`config.mk`:
```
export PLATFORM = ihp-sg13g2
export DESIGN_NAME = trace_recorder
export DESIGN_NICKNAME = d
export VERILOG_FILES = /design/src/rtl/trace_recorder_pkg.sv /design/src/rtl/rec_fifo.sv /design/src/rtl/trace_recorder.sv
export SDC_FILE = /design/constraint.sdc
export NUM_CORES = 1
export LEC_CHECK = 0
export ABC_CLOCK_PERIOD_IN_PS = 4790
export BUFFER_PORTS_ARGS = -buffer_cell sg13g2_buf_2
export CORE_MARGIN = 24
export CORE_UTILIZATION = 44
export DETAILED_ROUTE_END_ITERATION = 10
export GPL_ROUTABILITY_DRIVEN = 0
export PLACE_DENSITY = 0.6
export SLEW_MARGIN = 10
export SYNTH_ARGS = -nofsm -noshare
export SYNTH_HDL_FRONTEND = slang
export SYNTH_SLANG_ARGS = --single-unit
```
`constraint.sdc`:
```
create_clock -name clk -period 4.79 [get_ports clk]
set_input_delay 0.958 -clock clk [delete_from_list [all_inputs] [get_ports clk]]
set_output_delay 0.958 -clock clk [all_outputs]
set_load 0.01 [all_outputs]
```
`src/rtl/trace_recorder_pkg.sv`:
```
// Shared types and default sizes for the run-length trace recorder.
package trace_recorder_pkg;

    localparam int OUT_LEN_DEF = 7;
    localparam int CNT_W_DEF   = 8;
    localparam int DEPTH_DEF   = 16;

    typedef enum logic {
        IDLE = 1'b0,
        RUN  = 1'b1
    } state_t;

    // The value sits in the MSBs so a packed record matches rec_data directly.
    typedef struct packed {
        logic [OUT_LEN_DEF-1:0] value;
        logic [CNT_W_DEF-1:0]   count;
    } rec_t;

endpackage

```
`src/rtl/rec_fifo.sv`:
```
// Synchronous record FIFO with occupancy count; the head word reads as zero when empty.
module rec_fifo #(
    parameter int W     = 15,
    parameter int DEPTH = 16
) (
    input  logic                     clk,
    input  logic                     rst,
    input  logic                     push,
    input  logic [W-1:0]             push_data,
    input  logic                     pop,
    output logic [W-1:0]             head,
    output logic                     full,
    output logic                     empty,
    output logic [$clog2(DEPTH):0]   level
);

    localparam int AW    = $clog2(DEPTH);
    localparam int LVL_W = AW + 1;

    logic [W-1:0]  mem [DEPTH];
    logic [AW-1:0] wr_ptr;
    logic [AW-1:0] rd_ptr;
    logic          do_push;
    logic          do_pop;

    assign empty   = (level == '0);
    assign full    = (level == LVL_W'(DEPTH));
    assign do_pop  = pop && !empty;
    // A full FIFO still accepts a record when the head leaves on the same edge.
    assign do_push = push && (!full || do_pop);
    assign head    = empty ? '0 : mem[rd_ptr];

    always_ff @(posedge clk) begin
        if (do_push) begin
            mem[wr_ptr] <= push_data;
        end
    end

    always_ff @(posedge clk or posedge rst) begin
        if (rst) begin
            wr_ptr <= '0;
            rd_ptr <= '0;
            level  <= '0;
        end else begin
            if (do_push) begin
                wr_ptr <= wr_ptr + 1'b1;
            end
            if (do_pop) begin
                rd_ptr <= rd_ptr + 1'b1;
            end
            level <= level + LVL_W'(do_push) - LVL_W'(do_pop);
        end
    end

endmodule

```
`src/rtl/trace_recorder.sv`:
```
// Run-length encodes sampled FSM output words into {value, count} records
// and buffers them in a FIFO for a valid/ready consumer.
module trace_recorder
    import trace_recorder_pkg::*;
#(
    parameter int OUT_LEN = OUT_LEN_DEF,
    parameter int CNT_W   = CNT_W_DEF,
    parameter int DEPTH   = DEPTH_DEF
) (
    input  logic                       clk,
    input  logic                       rst,
    input  logic                       sample_en,
    input  logic [OUT_LEN-1:0]         obs,
    input  logic                       flush,
    output logic                       rec_valid,
    input  logic                       rec_ready,
    output logic [OUT_LEN+CNT_W-1:0]   rec_data,
    output logic [$clog2(DEPTH):0]     level,
    output logic                       overflow
);

    localparam int REC_W = OUT_LEN + CNT_W;
    localparam logic [CNT_W-1:0] CNT_MAX = '1;

    state_t             state;
    logic [OUT_LEN-1:0] run_val;
    logic [CNT_W-1:0]   run_cnt;
    logic               flush_pend;
    logic               brk;
    logic               push;
    logic [REC_W-1:0]   push_data;
    logic               pop;
    logic               full;
    logic               empty;

    assign brk = (obs != run_val) || (run_cnt == CNT_MAX);
    assign pop = rec_valid && rec_ready;
    assign rec_valid = !empty;

    always_comb begin
        push      = 1'b0;
        push_data = {run_val, run_cnt};
        if (flush_pend) begin
            push = 1'b1;
        end else if (state == RUN && sample_en) begin
            if (brk) begin
                push = 1'b1;
            end else if (flush) begin
                push      = 1'b1;
                push_data = {run_val, run_cnt + 1'b1};
            end
        end else if (state == RUN && flush) begin
            push = 1'b1;
        end else if (state == IDLE && sample_en && flush) begin
            // The sample opens a one-long run that the flush closes at once.
            push      = 1'b1;
            push_data = {obs, CNT_W'(1)};
        end
    end

    always_ff @(posedge clk or posedge rst) begin
        if (rst) begin
            state      <= IDLE;
            run_val    <= '0;
            run_cnt    <= '0;
            flush_pend <= 1'b0;
            overflow   <= 1'b0;
        end else begin
            if (push && full && !pop) begin
                overflow <= 1'b1;
            end
            if (flush_pend) begin
                // Second half of a flush that coincided with a run break.
                state      <= IDLE;
                flush_pend <= 1'b0;
            end else if (sample_en) begin
                if (state == IDLE) begin
                    if (!flush) begin
                        state   <= RUN;
                        run_val <= obs;
                        run_cnt <= CNT_W'(1);
                    end
                end else if (brk) begin
                    run_val <= obs;
                    run_cnt <= CNT_W'(1);
                    if (flush) begin
                        flush_pend <= 1'b1;
                    end
                end else if (flush) begin
                    state <= IDLE;
                end else begin
                    run_cnt <= run_cnt + 1'b1;
                end
            end else if (flush && state == RUN) begin
                state <= IDLE;
            end
        end
    end

    rec_fifo #(
        .W     (REC_W),
        .DEPTH (DEPTH)
    ) u_fifo (
        .clk       (clk),
        .rst       (rst),
        .push      (push),
        .push_data (push_data),
        .pop       (pop),
        .head      (rec_data),
        .full      (full),
        .empty     (empty),
        .level     (level)
    );

endmodule

```
==> results.py, run 1 <==
metrics = {
    "worst_setup_path": {
        "max_stage_delay_ns": 0.41,
        "worst_path_dominant_cell_family": "buffers and inverters",
        "crit_type": "flop to output port",
        "crit_fanout": 8,
        "critPathBufInv": 4,
        "cp_slowest_cell": "buf_1",
        "cp-end-kind": "output port",
        "critPathArrivalTime_ns": 2.23,
        "crit_chain": "buf_2, buf_1, buf_1, mux4_1, mux4_1, and2_1, buf_2",
        "worst_setup_path_start_kind": "flop",
        "required_ns": 3.83,
    },
    "finish": {
        "most-common-layout-cells": "dfrbpq_1 (271), tiehi (240), o21ai_1 (214)",
        "final-seq-area_um2": 13300,
        "final_util_pct": 51.0,
        "num-fill-cells": 2924,
        "layout_commonest_cell": "dfrbpq_1",
        "drive_gt1_share_pct": 7.03,
        "area_growth_pct": 13.1,
        "design_area_um2": 27600,
        "final_nets": 1486,
        "multi_input_area_um2": 9350,
        "diodes": 0,
    },
    "clocking": {
        "htreeDepth": 3,
        "clock_path_buffers": 3,
        "cts_setup_buffers": 0,
        "clk_pin_slew_ns": 0.03,
        "clk_latency_ns": 0.31,
        "holdBufCountCts": 0,
        "cts_buffers": 43,
        "cts_root_buffer": "buf_8",
        "cts_tree": "built",
        "cts.sinks": 271,
        "cts-resized-gates": 0,
    },
    "sta": {
        "maxSlewHeadroom_pct": 72.9,
        "worst_slew_pin_slew_ns": 0.679,
        "holdWs_ns": 0.281,
        "finalHoldViolations": 0,
        "period_minus_slack_ns": 3.19,
        "skew_ns": 0.0129,
        "slew_viol_final": 0,
        "finalCritPeriodShare_pct": 66.6,
        "drv_fanout": 0,
        "rsz0062_at_grt": "no",
        "setup_viol": 0,
        "fmax_ghz": 0.313,
        "fin_tns_setup_ns": 0,
    },
    "power_and_ir_drop": {
        "p_clk_share_pct": 25.1,
        "power.internal_mw": 6.27,
        "ir_drop_uv": 13800,
        "seqPwrFrac_pct": 50.7,
        "p_per_area_nw_per_um2": 292,
        "power.total_mw": 8.08,
        "pwr-share-comb_pct": 24.1,
        "netSwitchingFraction_pct": 22.3,
        "p_leak_nw": 1830,
        "switchingPower_mw": 1.80,
    },
    "route": {
        "dr_total_vias": 9030,
        "dr.pass1.iters": 4,
        "routed_wl_um": 42700,
        "drtIter0Drc": 341,
        "wl_per_cell_um": 28.9,
        "drt-vias-per-instance": 6.11,
        "ant_nets": 0,
        "drc_errors": 0,
    },
    "global_routing": {
        "grt_pass1_wl_um": 65700,
        "grt_pass1_vias": 9442,
        "antenna_found_initial": 0,
        "track_usage_pct": 6.93,
        "grt_max_degree": 9,
        "grt_remaining_overflow": 0,
    },
    "run": {
        "max_cap_violations": 0,
    },
    "outcome": {
        "status": "finished, final reports clean",
    },
    "floorplanning": {
        "start_util_pct": 45.1,
        "dieArea_um2": 80500,
        "rows": 61,
        "die_w_um": 284,
        "chipHeight_um": 284,
        "io_pins": 34,
        "nWellTaps": 0,
        "core_um2": 54200,
    },
    "logic_synthesis": {
        "syn_area_um2": 24400,
        "yosysSeqAreaShare_pct": 54.3,
        "syn_inst": 1157,
        "synth-warning-count": 1,
        "ys_ff_latch": 271,
        "synth_cell_types": 37,
        "syn_area_per_cell_um2": 21.1,
    },
    "placement": {
        "dp_hpwl_um": 32400,
        "place_area_um2": 25600,
        "numPortBuffers": 33,
    },
    "min_path": {
        "min_path_type": "flop to flop",
    },
}
## cells in the mapped netlist (all sizes together)
master,number,area share [%]
nand3,13,0.48
or2,3,0.11
nand2,214,6.4
mux2,43,3.2
nor2b,7,0.27
a21o,6,0.31
nor4,8,0.40
or4,10,0.59
inv,12,0.27
mux4,75,12
or3,1,0.052
nand2b,8,0.30
dfrbpq,271,54
nor3,15,0.65
xnor2,16,0.95
a21oi,33,1.5
and4,6,0.36
o21ai,214,7.9
nand3b,2,0.10
nand4,13,0.58
tiehi,1,0.030
and2,24,0.89
nor2,31,0.94
a22oi,8,0.36
and3,1,0.052
buf,120,7.1
xor2,2,0.12
## kinds of logic after synthesis
kind of cell | Yosys count | synth area share (%)
xor+xnor | 18 | 1.07
mux | 118 | 14.9
buf+inv | 132 | 7.39
simple gates | 356 | 12.1
flops | 271 | 54.3
compound gates | 261 | 10.1
other cells | 1 | 0.0297
## worst min-delay path, cell delays in order (launching register included)
cell,delay (ns)
dfrbpq_1,0.17
nand2_1,0.03
o21ai_1,0.04
## path summary, 6_finish.rpt
path,start,endpoint,slack (ns),depth (start not counted)
setup / recovery,u_fifo.rd_ptr[0]$_DFFE_PP0P_,rec_data[11],1.60,7
hold / removal,u_fifo.mem[6][0]$_DFFE_PP_,u_fifo.mem[6][0]$_DFFE_PP_,0.28,2
setup reg to reg,run_cnt[3]$_DFFE_PP0P_,u_fifo.mem[0][9]$_DFFE_PP_,2.51,8
hold reg to reg,u_fifo.mem[6][0]$_DFFE_PP_,u_fifo.mem[6][0]$_DFFE_PP_,0.28,2
max in group asynchronous,rst,run_val[0]$_DFFE_PP0P_,3.28,4
min in group asynchronous,rst,u_fifo.level[2]$_DFF_PP0_,0.97,2
## layout make-up
type / instances / area share, %
Clock inverter: 1 / 0.0197
Tie cell: 240 / 6.30
Timing Repair Buffer: 153 / 4.24
Clock buffer: 49 / 7.33
Sequential cell: 271 / 48.0
Multi-Input combinational cell: 753 / 33.8
Inverter: 12 / 0.236
## stage by stage
step | setup slack, ns | instances
2_1_floorplan | 2.58 | 1396
3_3_place_gp | 1.95 | 1429
3_5_place_dp | 1.92 | 1429
4_1_cts | 1.57 | 1479
5_1_grt | 1.47 | 1479
6_report | 1.60 | 1479
## flip-flops by register name (all words and copies together), names as in the netlist
register and cells:
u_fifo.mem 240, run_cnt 8, run_val 7, u_fifo.level 5
u_fifo.rd_ptr 4, u_fifo.wr_ptr 4, flush_pend 1, overflow 1
state 1
## power groups by stage
stage	clock [mW]	sequential, mW	combinational, mW
after global placement	0	4.12	1.93
after floorplan	0	4.01	1.61
after detailed placement	0	4.13	1.96
final	2.03	4.10	1.95
after CTS	2.05	4.10	1.96
after global routing	2.13	4.14	2.12
## metal layers
| metal | vias to the layer above | track usage, % | routed length (um) | part of all wire, % |
|---|---|---|---|---|
| Metal5 | - | 0 | 0 | 0 |
| Metal4 | 0 | 0 | 519 | 1.2 |
| Metal3 | 97 | 12.0 | 20200 | 47 |
| Metal2 | 4166 | 16.0 | 22000 | 51 |
| Metal1 | 4767 | - | - | - |
Power figures use the tool's default switching activity.
==> run 2: changes to the inputs <==
--- a/config.mk
+++ b/config.mk
@@ -5,13 +5,13 @@
 export SDC_FILE = /design/constraint.sdc
 export NUM_CORES = 1
 export LEC_CHECK = 0
-export ABC_CLOCK_PERIOD_IN_PS = 4790
+export ABC_CLOCK_PERIOD_IN_PS = 2850
 export BUFFER_PORTS_ARGS = -buffer_cell sg13g2_buf_2
 export CORE_MARGIN = 24
 export CORE_UTILIZATION = 44
 export DETAILED_ROUTE_END_ITERATION = 10
 export GPL_ROUTABILITY_DRIVEN = 0
-export PLACE_DENSITY = 0.6
+export PLACE_DENSITY = 0.62
 export SLEW_MARGIN = 10
 export SYNTH_ARGS = -nofsm -noshare
 export SYNTH_HDL_FRONTEND = slang
==> constraint.sdc (replaced) <==
create_clock -name clk -period 2.85 [get_ports clk]
set_input_delay 0.57 -clock clk [delete_from_list [all_inputs] [get_ports clk]]
set_output_delay 0.57 -clock clk [all_outputs]
set_load 0.01 [all_outputs]
==> results.py, run 2 (synthesized netlist as in run 1, its figures left out) <==
metrics = {
    "outcome": {
        "status": "finished, final reports clean",
    },
    "global_routing": {
        "grt_max_degree": 9,
        "antenna_found_initial": 0,
        "grt_pass1_vias": 9487,
        "grt_remaining_overflow": 0,
        "grt_pass1_wl_um": 65200,
        "track_usage_pct": 6.87,
    },
    "worst_setup_path": {
        "crit_type": "flop to output port",
        "crit_fanout": 8,
        "worst_setup_path_start_kind": "flop",
        "critPathArrivalTime_ns": 1.96,
        "required_ns": 2.28,
        "cp-end-kind": "output port",
        "rrSetupSlack_ns": 0.81,
    },
    "floorplanning": {
        "rows": 61,
        "start_util_pct": 45.1,
        "core_um2": 54200,
        "io_pins": 34,
        "nWellTaps": 0,
        "dieArea_um2": 80500,
        "die_w_um": 284,
        "chipHeight_um": 284,
    },
    "route": {
        "drt-vias-per-instance": 6.14,
        "metal4_wirelength_um": 673,
        "drc_errors": 0,
        "metal3WireLength_um": 20100,
        "dr.pass1.iters": 5,
        "wl_per_cell_um": 28.3,
        "routed_wl_um": 42400,
        "ant_nets": 0,
        "wl_metal2_um": 21600,
        "dr_total_vias": 9192,
        "drtIter0Drc": 371,
        "top_layer": "Metal4",
    },
    "clocking": {
        "holdBufCountCts": 0,
        "cts_buffers": 43,
        "cts-resized-gates": 0,
        "cts.sinks": 271,
        "cts_root_buffer": "buf_8",
        "clk_latency_ns": 0.32,
        "htreeDepth": 3,
        "clk_pin_slew_ns": 0.03,
        "cts_setup_buffers": 0,
        "cts_tree": "built",
        "clock_path_buffers": 3,
    },
    "power_and_ir_drop": {
        "power.total_mw": 13.6,
        "ir_drop_uv": 8540,
        "switchingPower_mw": 3.01,
        "p_leak_nw": 1830,
        "p_per_area_nw_per_um2": 488,
        "pwr-share-comb_pct": 24.2,
        "p_clk_share_pct": 25.1,
        "power.internal_mw": 10.6,
        "seqPwrFrac_pct": 50.6,
        "netSwitchingFraction_pct": 22.2,
    },
    "finish": {
        "most-common-layout-cells": "dfrbpq_1 (271), tiehi (240), o21ai_1 (214)",
        "design_area_um2": 27800,
        "top_regs": "u_fifo.mem x240, run_cnt x8, run_val x7",
        "largest_reg_flops": 240,
        "drive_gt1_share_pct": 7.88,
        "final_nets": 1504,
        "num-fill-cells": 2920,
        "area_growth_pct": 13.8,
        "diodes": 0,
        "regMostFlops": "u_fifo.mem",
        "final-seq-area_um2": 13300,
        "layout_commonest_cell": "dfrbpq_1",
        "multi_input_area_um2": 9350,
    },
    "sta": {
        "fin_tns_setup_ns": 0,
        "finalHoldViolations": 0,
        "setup_viol": 0,
        "period_minus_slack_ns": 2.53,
        "rsz0062_at_grt": "no",
        "drv_fanout": 0,
        "slew_viol_final": 0,
        "fmax_ghz": 0.395,
        "finalCritPeriodShare_pct": 88.9,
        "maxSlewHeadroom_pct": 74.5,
        "worst_slew_pin_slew_ns": 0.640,
        "skew_ns": 0.0168,
    },
    "min_path": {
        "min_path_type": "flop to flop",
    },
    "placement": {
        "dp_hpwl_um": 32100,
        "place_area_um2": 25800,
        "numPortBuffers": 33,
    },
    "run": {
        "max_cap_violations": 0,
    },
}
==> run 2: final timing paths <==
path	from	to	depth (start not counted)
setup / recovery	u_fifo.rd_ptr[0]$_DFFE_PP0P_	rec_data[4]	6
hold / removal	u_fifo.mem[11][1]$_DFFE_PP_	u_fifo.mem[11][1]$_DFFE_PP_	2
setup reg to reg	run_cnt[3]$_DFFE_PP0P_	u_fifo.mem[0][13]$_DFFE_PP_	9
hold reg to reg	u_fifo.mem[11][1]$_DFFE_PP_	u_fifo.mem[11][1]$_DFFE_PP_	2
max in group asynchronous	rst	run_val[4]$_DFFE_PP0P_	4
min in group asynchronous	rst	u_fifo.level[2]$_DFF_PP0_	2
==> run 2: routing by layer <==
metal | GRT usage [%] | vias up
Metal2 | 16.0 | 4270
Metal4 | 0 | 0
Metal3 | 11.8 | 117
Metal1 | - | 4805
Metal5 | 0 | -
==> run 2: power groups by stage <==
stage               clock network, mW  logic [mW]  registers, mW
global route                     3.58        3.58           6.95
finish                           3.41        3.29           6.87
floorplan                           0        2.71           6.74
global placement                    0        3.27           6.90
detailed placement                  0        3.31           6.92
CTS                              3.44        3.33           6.88
==> run 2: stage by stage <==
stage | worst slack (ns) | cells | hold WS [ns] | util (%)
after floorplan | 1.03 | 1396 | 0.262 | -
after global placement | 0.529 | 1447 | 0.271 | 47.5
after detailed placement | 0.504 | 1447 | 0.275 | 47.5
after CTS | 0.280 | 1497 | 0.282 | 51.3
after global routing | 0.190 | 1497 | 0.292 | 51.3
final | 0.316 | 1497 | 0.280 | 51.3
==> run 2: area by class of cell <==
type / instances / area share [%]
Inverter: 12 / 0.235
Sequential cell: 271 / 47.7
Clock inverter: 1 / 0.0196
Multi-Input combinational cell: 753 / 33.6
Timing Repair Buffer: 171 / 4.85
Tie cell: 240 / 6.26
Clock buffer: 49 / 7.29
==> run 2: worst max-delay path: stages, from the launching register on <==
cell and delay (ns):
dfrbpq_1 0.31, buf_1 0.34, buf_2 0.31, mux4_1 0.30, mux4_1 0.22, and2_1 0.09
buf_2 0.08
==> run 3: changes to the inputs <==
--- a/config.mk
+++ b/config.mk
@@ -8,10 +8,10 @@
 export ABC_CLOCK_PERIOD_IN_PS = 2850
 export BUFFER_PORTS_ARGS = -buffer_cell sg13g2_buf_2
 export CORE_MARGIN = 24
-export CORE_UTILIZATION = 44
+export CORE_UTILIZATION = 37
 export DETAILED_ROUTE_END_ITERATION = 10
 export GPL_ROUTABILITY_DRIVEN = 0
-export PLACE_DENSITY = 0.62
+export PLACE_DENSITY = 0.53
 export SLEW_MARGIN = 10
 export SYNTH_ARGS = -nofsm -noshare
 export SYNTH_HDL_FRONTEND = slang
==> results.py, run 3 (synthesized netlist as in run 1, its figures left out) <==
metrics = {
    "clocking": {
        "cts.sinks": 271,
        "cts-resized-gates": 0,
        "clock_path_buffers": 3,
        "clk_latency_ns": 0.31,
        "cts_setup_buffers": 0,
        "cts_buffers": 43,
        "cts_tree": "built",
        "clk_pin_slew_ns": 0.03,
        "htreeDepth": 3,
        "holdBufCountCts": 0,
        "cts_root_buffer": "buf_8",
    },
    "floorplanning": {
        "nWellTaps": 0,
        "chipHeight_um": 305,
        "rows": 67,
        "io_pins": 34,
        "die_w_um": 305,
        "start_util_pct": 37.6,
        "dieArea_um2": 93000,
        "core_um2": 65000,
    },
    "global_routing": {
        "antenna_found_initial": 0,
        "grt_remaining_overflow": 0,
        "grt_max_degree": 9,
        "grt_pass1_wl_um": 70000,
        "grt_pass1_vias": 9702,
        "track_usage_pct": 6.52,
    },
    "outcome": {
        "status": "finished, final reports clean",
    },
    "placement": {
        "numPortBuffers": 33,
        "dp_hpwl_um": 34800,
    },
    "min_path": {
        "min_path_type": "flop to flop",
    },
    "worst_setup_path": {
        "critPathArrivalTime_ns": 1.83,
        "required_ns": 2.28,
        "crit_fanout": 7,
        "cp-end-kind": "output port",
        "crit_type": "flop to output port",
        "worst_setup_path_start_kind": "flop",
    },
    "route": {
        "routed_wl_um": 46300,
        "drc_errors": 0,
        "drtIter0Drc": 327,
        "ant_nets": 0,
        "wl_metal2_um": 23900,
        "metal4_wirelength_um": 586,
        "drt-vias-per-instance": 6.09,
        "metal3WireLength_um": 21900,
        "wl_per_cell_um": 30.9,
        "dr_total_vias": 9126,
        "dr.pass1.iters": 4,
    },
    "sta": {
        "rsz0062_at_grt": "no",
        "skew_ns": 0.0109,
        "fmax_ghz": 0.417,
        "finalHoldViolations": 0,
        "period_minus_slack_ns": 2.40,
        "drv_fanout": 0,
        "slew_viol_final": 0,
        "worst_slew_pin_slew_ns": 0.989,
        "fin_tns_setup_ns": 0,
        "setup_viol": 0,
        "maxSlewHeadroom_pct": 60.6,
        "finalCritPeriodShare_pct": 84.1,
    },
    "finish": {
        "layout_commonest_cell": "dfrbpq_1",
        "area_growth_pct": 13.9,
        "drive_gt1_share_pct": 8.34,
        "final_nets": 1506,
        "largest_reg_flops": 240,
        "final-seq-area_um2": 13300,
        "regMostFlops": "u_fifo.mem",
        "diodes": 0,
        "most-common-layout-cells": "dfrbpq_1 (271), tiehi (240), o21ai_1 (214)",
        "multi_input_area_um2": 9350,
        "top_regs": "u_fifo.mem x240, run_cnt x8, run_val x7",
        "num-fill-cells": 3834,
    },
    "run": {
        "max_cap_violations": 0,
    },
    "power_and_ir_drop": {
        "switchingPower_mw": 3.10,
        "p_leak_nw": 2490,
        "power.total_mw": 13.7,
        "p_clk_share_pct": 25.1,
        "ir_drop_uv": 12300,
        "seqPwrFrac_pct": 50.6,
        "pwr-share-comb_pct": 24.3,
        "power.internal_mw": 10.6,
        "netSwitchingFraction_pct": 22.7,
        "p_per_area_nw_per_um2": 491,
    },
}
## run 3: changes by cell type in the layout (fill, tap and decap cells not counted)
cell and change:
buf_1 -5, buf_4 +1, buf_8 -1, buf_2 +7
## run 3: worst max-delay path: stages, from the launching register on
cell      delay [ns]
dfrbpq_1        0.31
buf_2           0.20
buf_1           0.26
mux4_1          0.33
mux4_1          0.24
and2_1          0.09
buf_2           0.08
## run 3: final cells by class
class | count | area share (%)
sequential | 271 | 47.7
multi-input combinational | 753 | 33.6
clock buffer | 49 | 7.28
tie | 240 | 6.26
timing repair buffer | 173 | 4.91
inverter | 12 | 0.235
clock inverter | 1 | 0.0196
## run 3: metrics by stage
step,utilization (%),cells,area (um2),hold WS (ns),setup slack [ns]
finish,42.8,1499,27800,0.281,0.452
global route,42.8,1499,27800,0.294,0.288
CTS,42.8,1499,27800,0.283,0.378
detailed placement,39.7,1449,25800,0.275,0.328
global placement,39.7,1449,25800,0.271,0.316
floorplan,-,1396,26200,0.262,1.03
## run 3: worst paths after layout
kind | start | to | slack, ns | depth (start not counted)
max | u_fifo.rd_ptr[0]$_DFFE_PP0P_ | rec_data[10] | 0.45 | 6
min | u_fifo.mem[12][8]$_DFFE_PP_ | u_fifo.mem[12][8]$_DFFE_PP_ | 0.28 | 2
max reg2reg | run_cnt[3]$_DFFE_PP0P_ | u_fifo.mem[9][5]$_DFFE_PP_ | 0.50 | 6
min reg2reg | u_fifo.mem[12][8]$_DFFE_PP_ | u_fifo.mem[12][8]$_DFFE_PP_ | 0.28 | 2
max in group asynchronous | rst | u_fifo.rd_ptr[1]$_DFFE_PP0P_ | 1.76 | 4
min in group asynchronous | rst | run_cnt[3]$_DFFE_PP0P_ | 0.50 | 2
## run 3: power groups by stage
stage / combinational (mW) / sequential, mW / clock (mW)
floorplan: 2.71 / 6.74 / 0
global placement: 3.33 / 6.95 / 0
detailed placement: 3.36 / 6.97 / 0
CTS: 3.37 / 6.92 / 3.47
global route: 3.63 / 7.00 / 3.61
finish: 3.32 / 6.91 / 3.43
## run 3: per-layer routing
layer	GRT usage (%)	vias up	share of wire, %
Metal3	11.5	90	47
Metal4	0.0228	0	1.3
Metal1	-	4815	-
Metal5	0	-	0
Metal2	14.9	4221	52
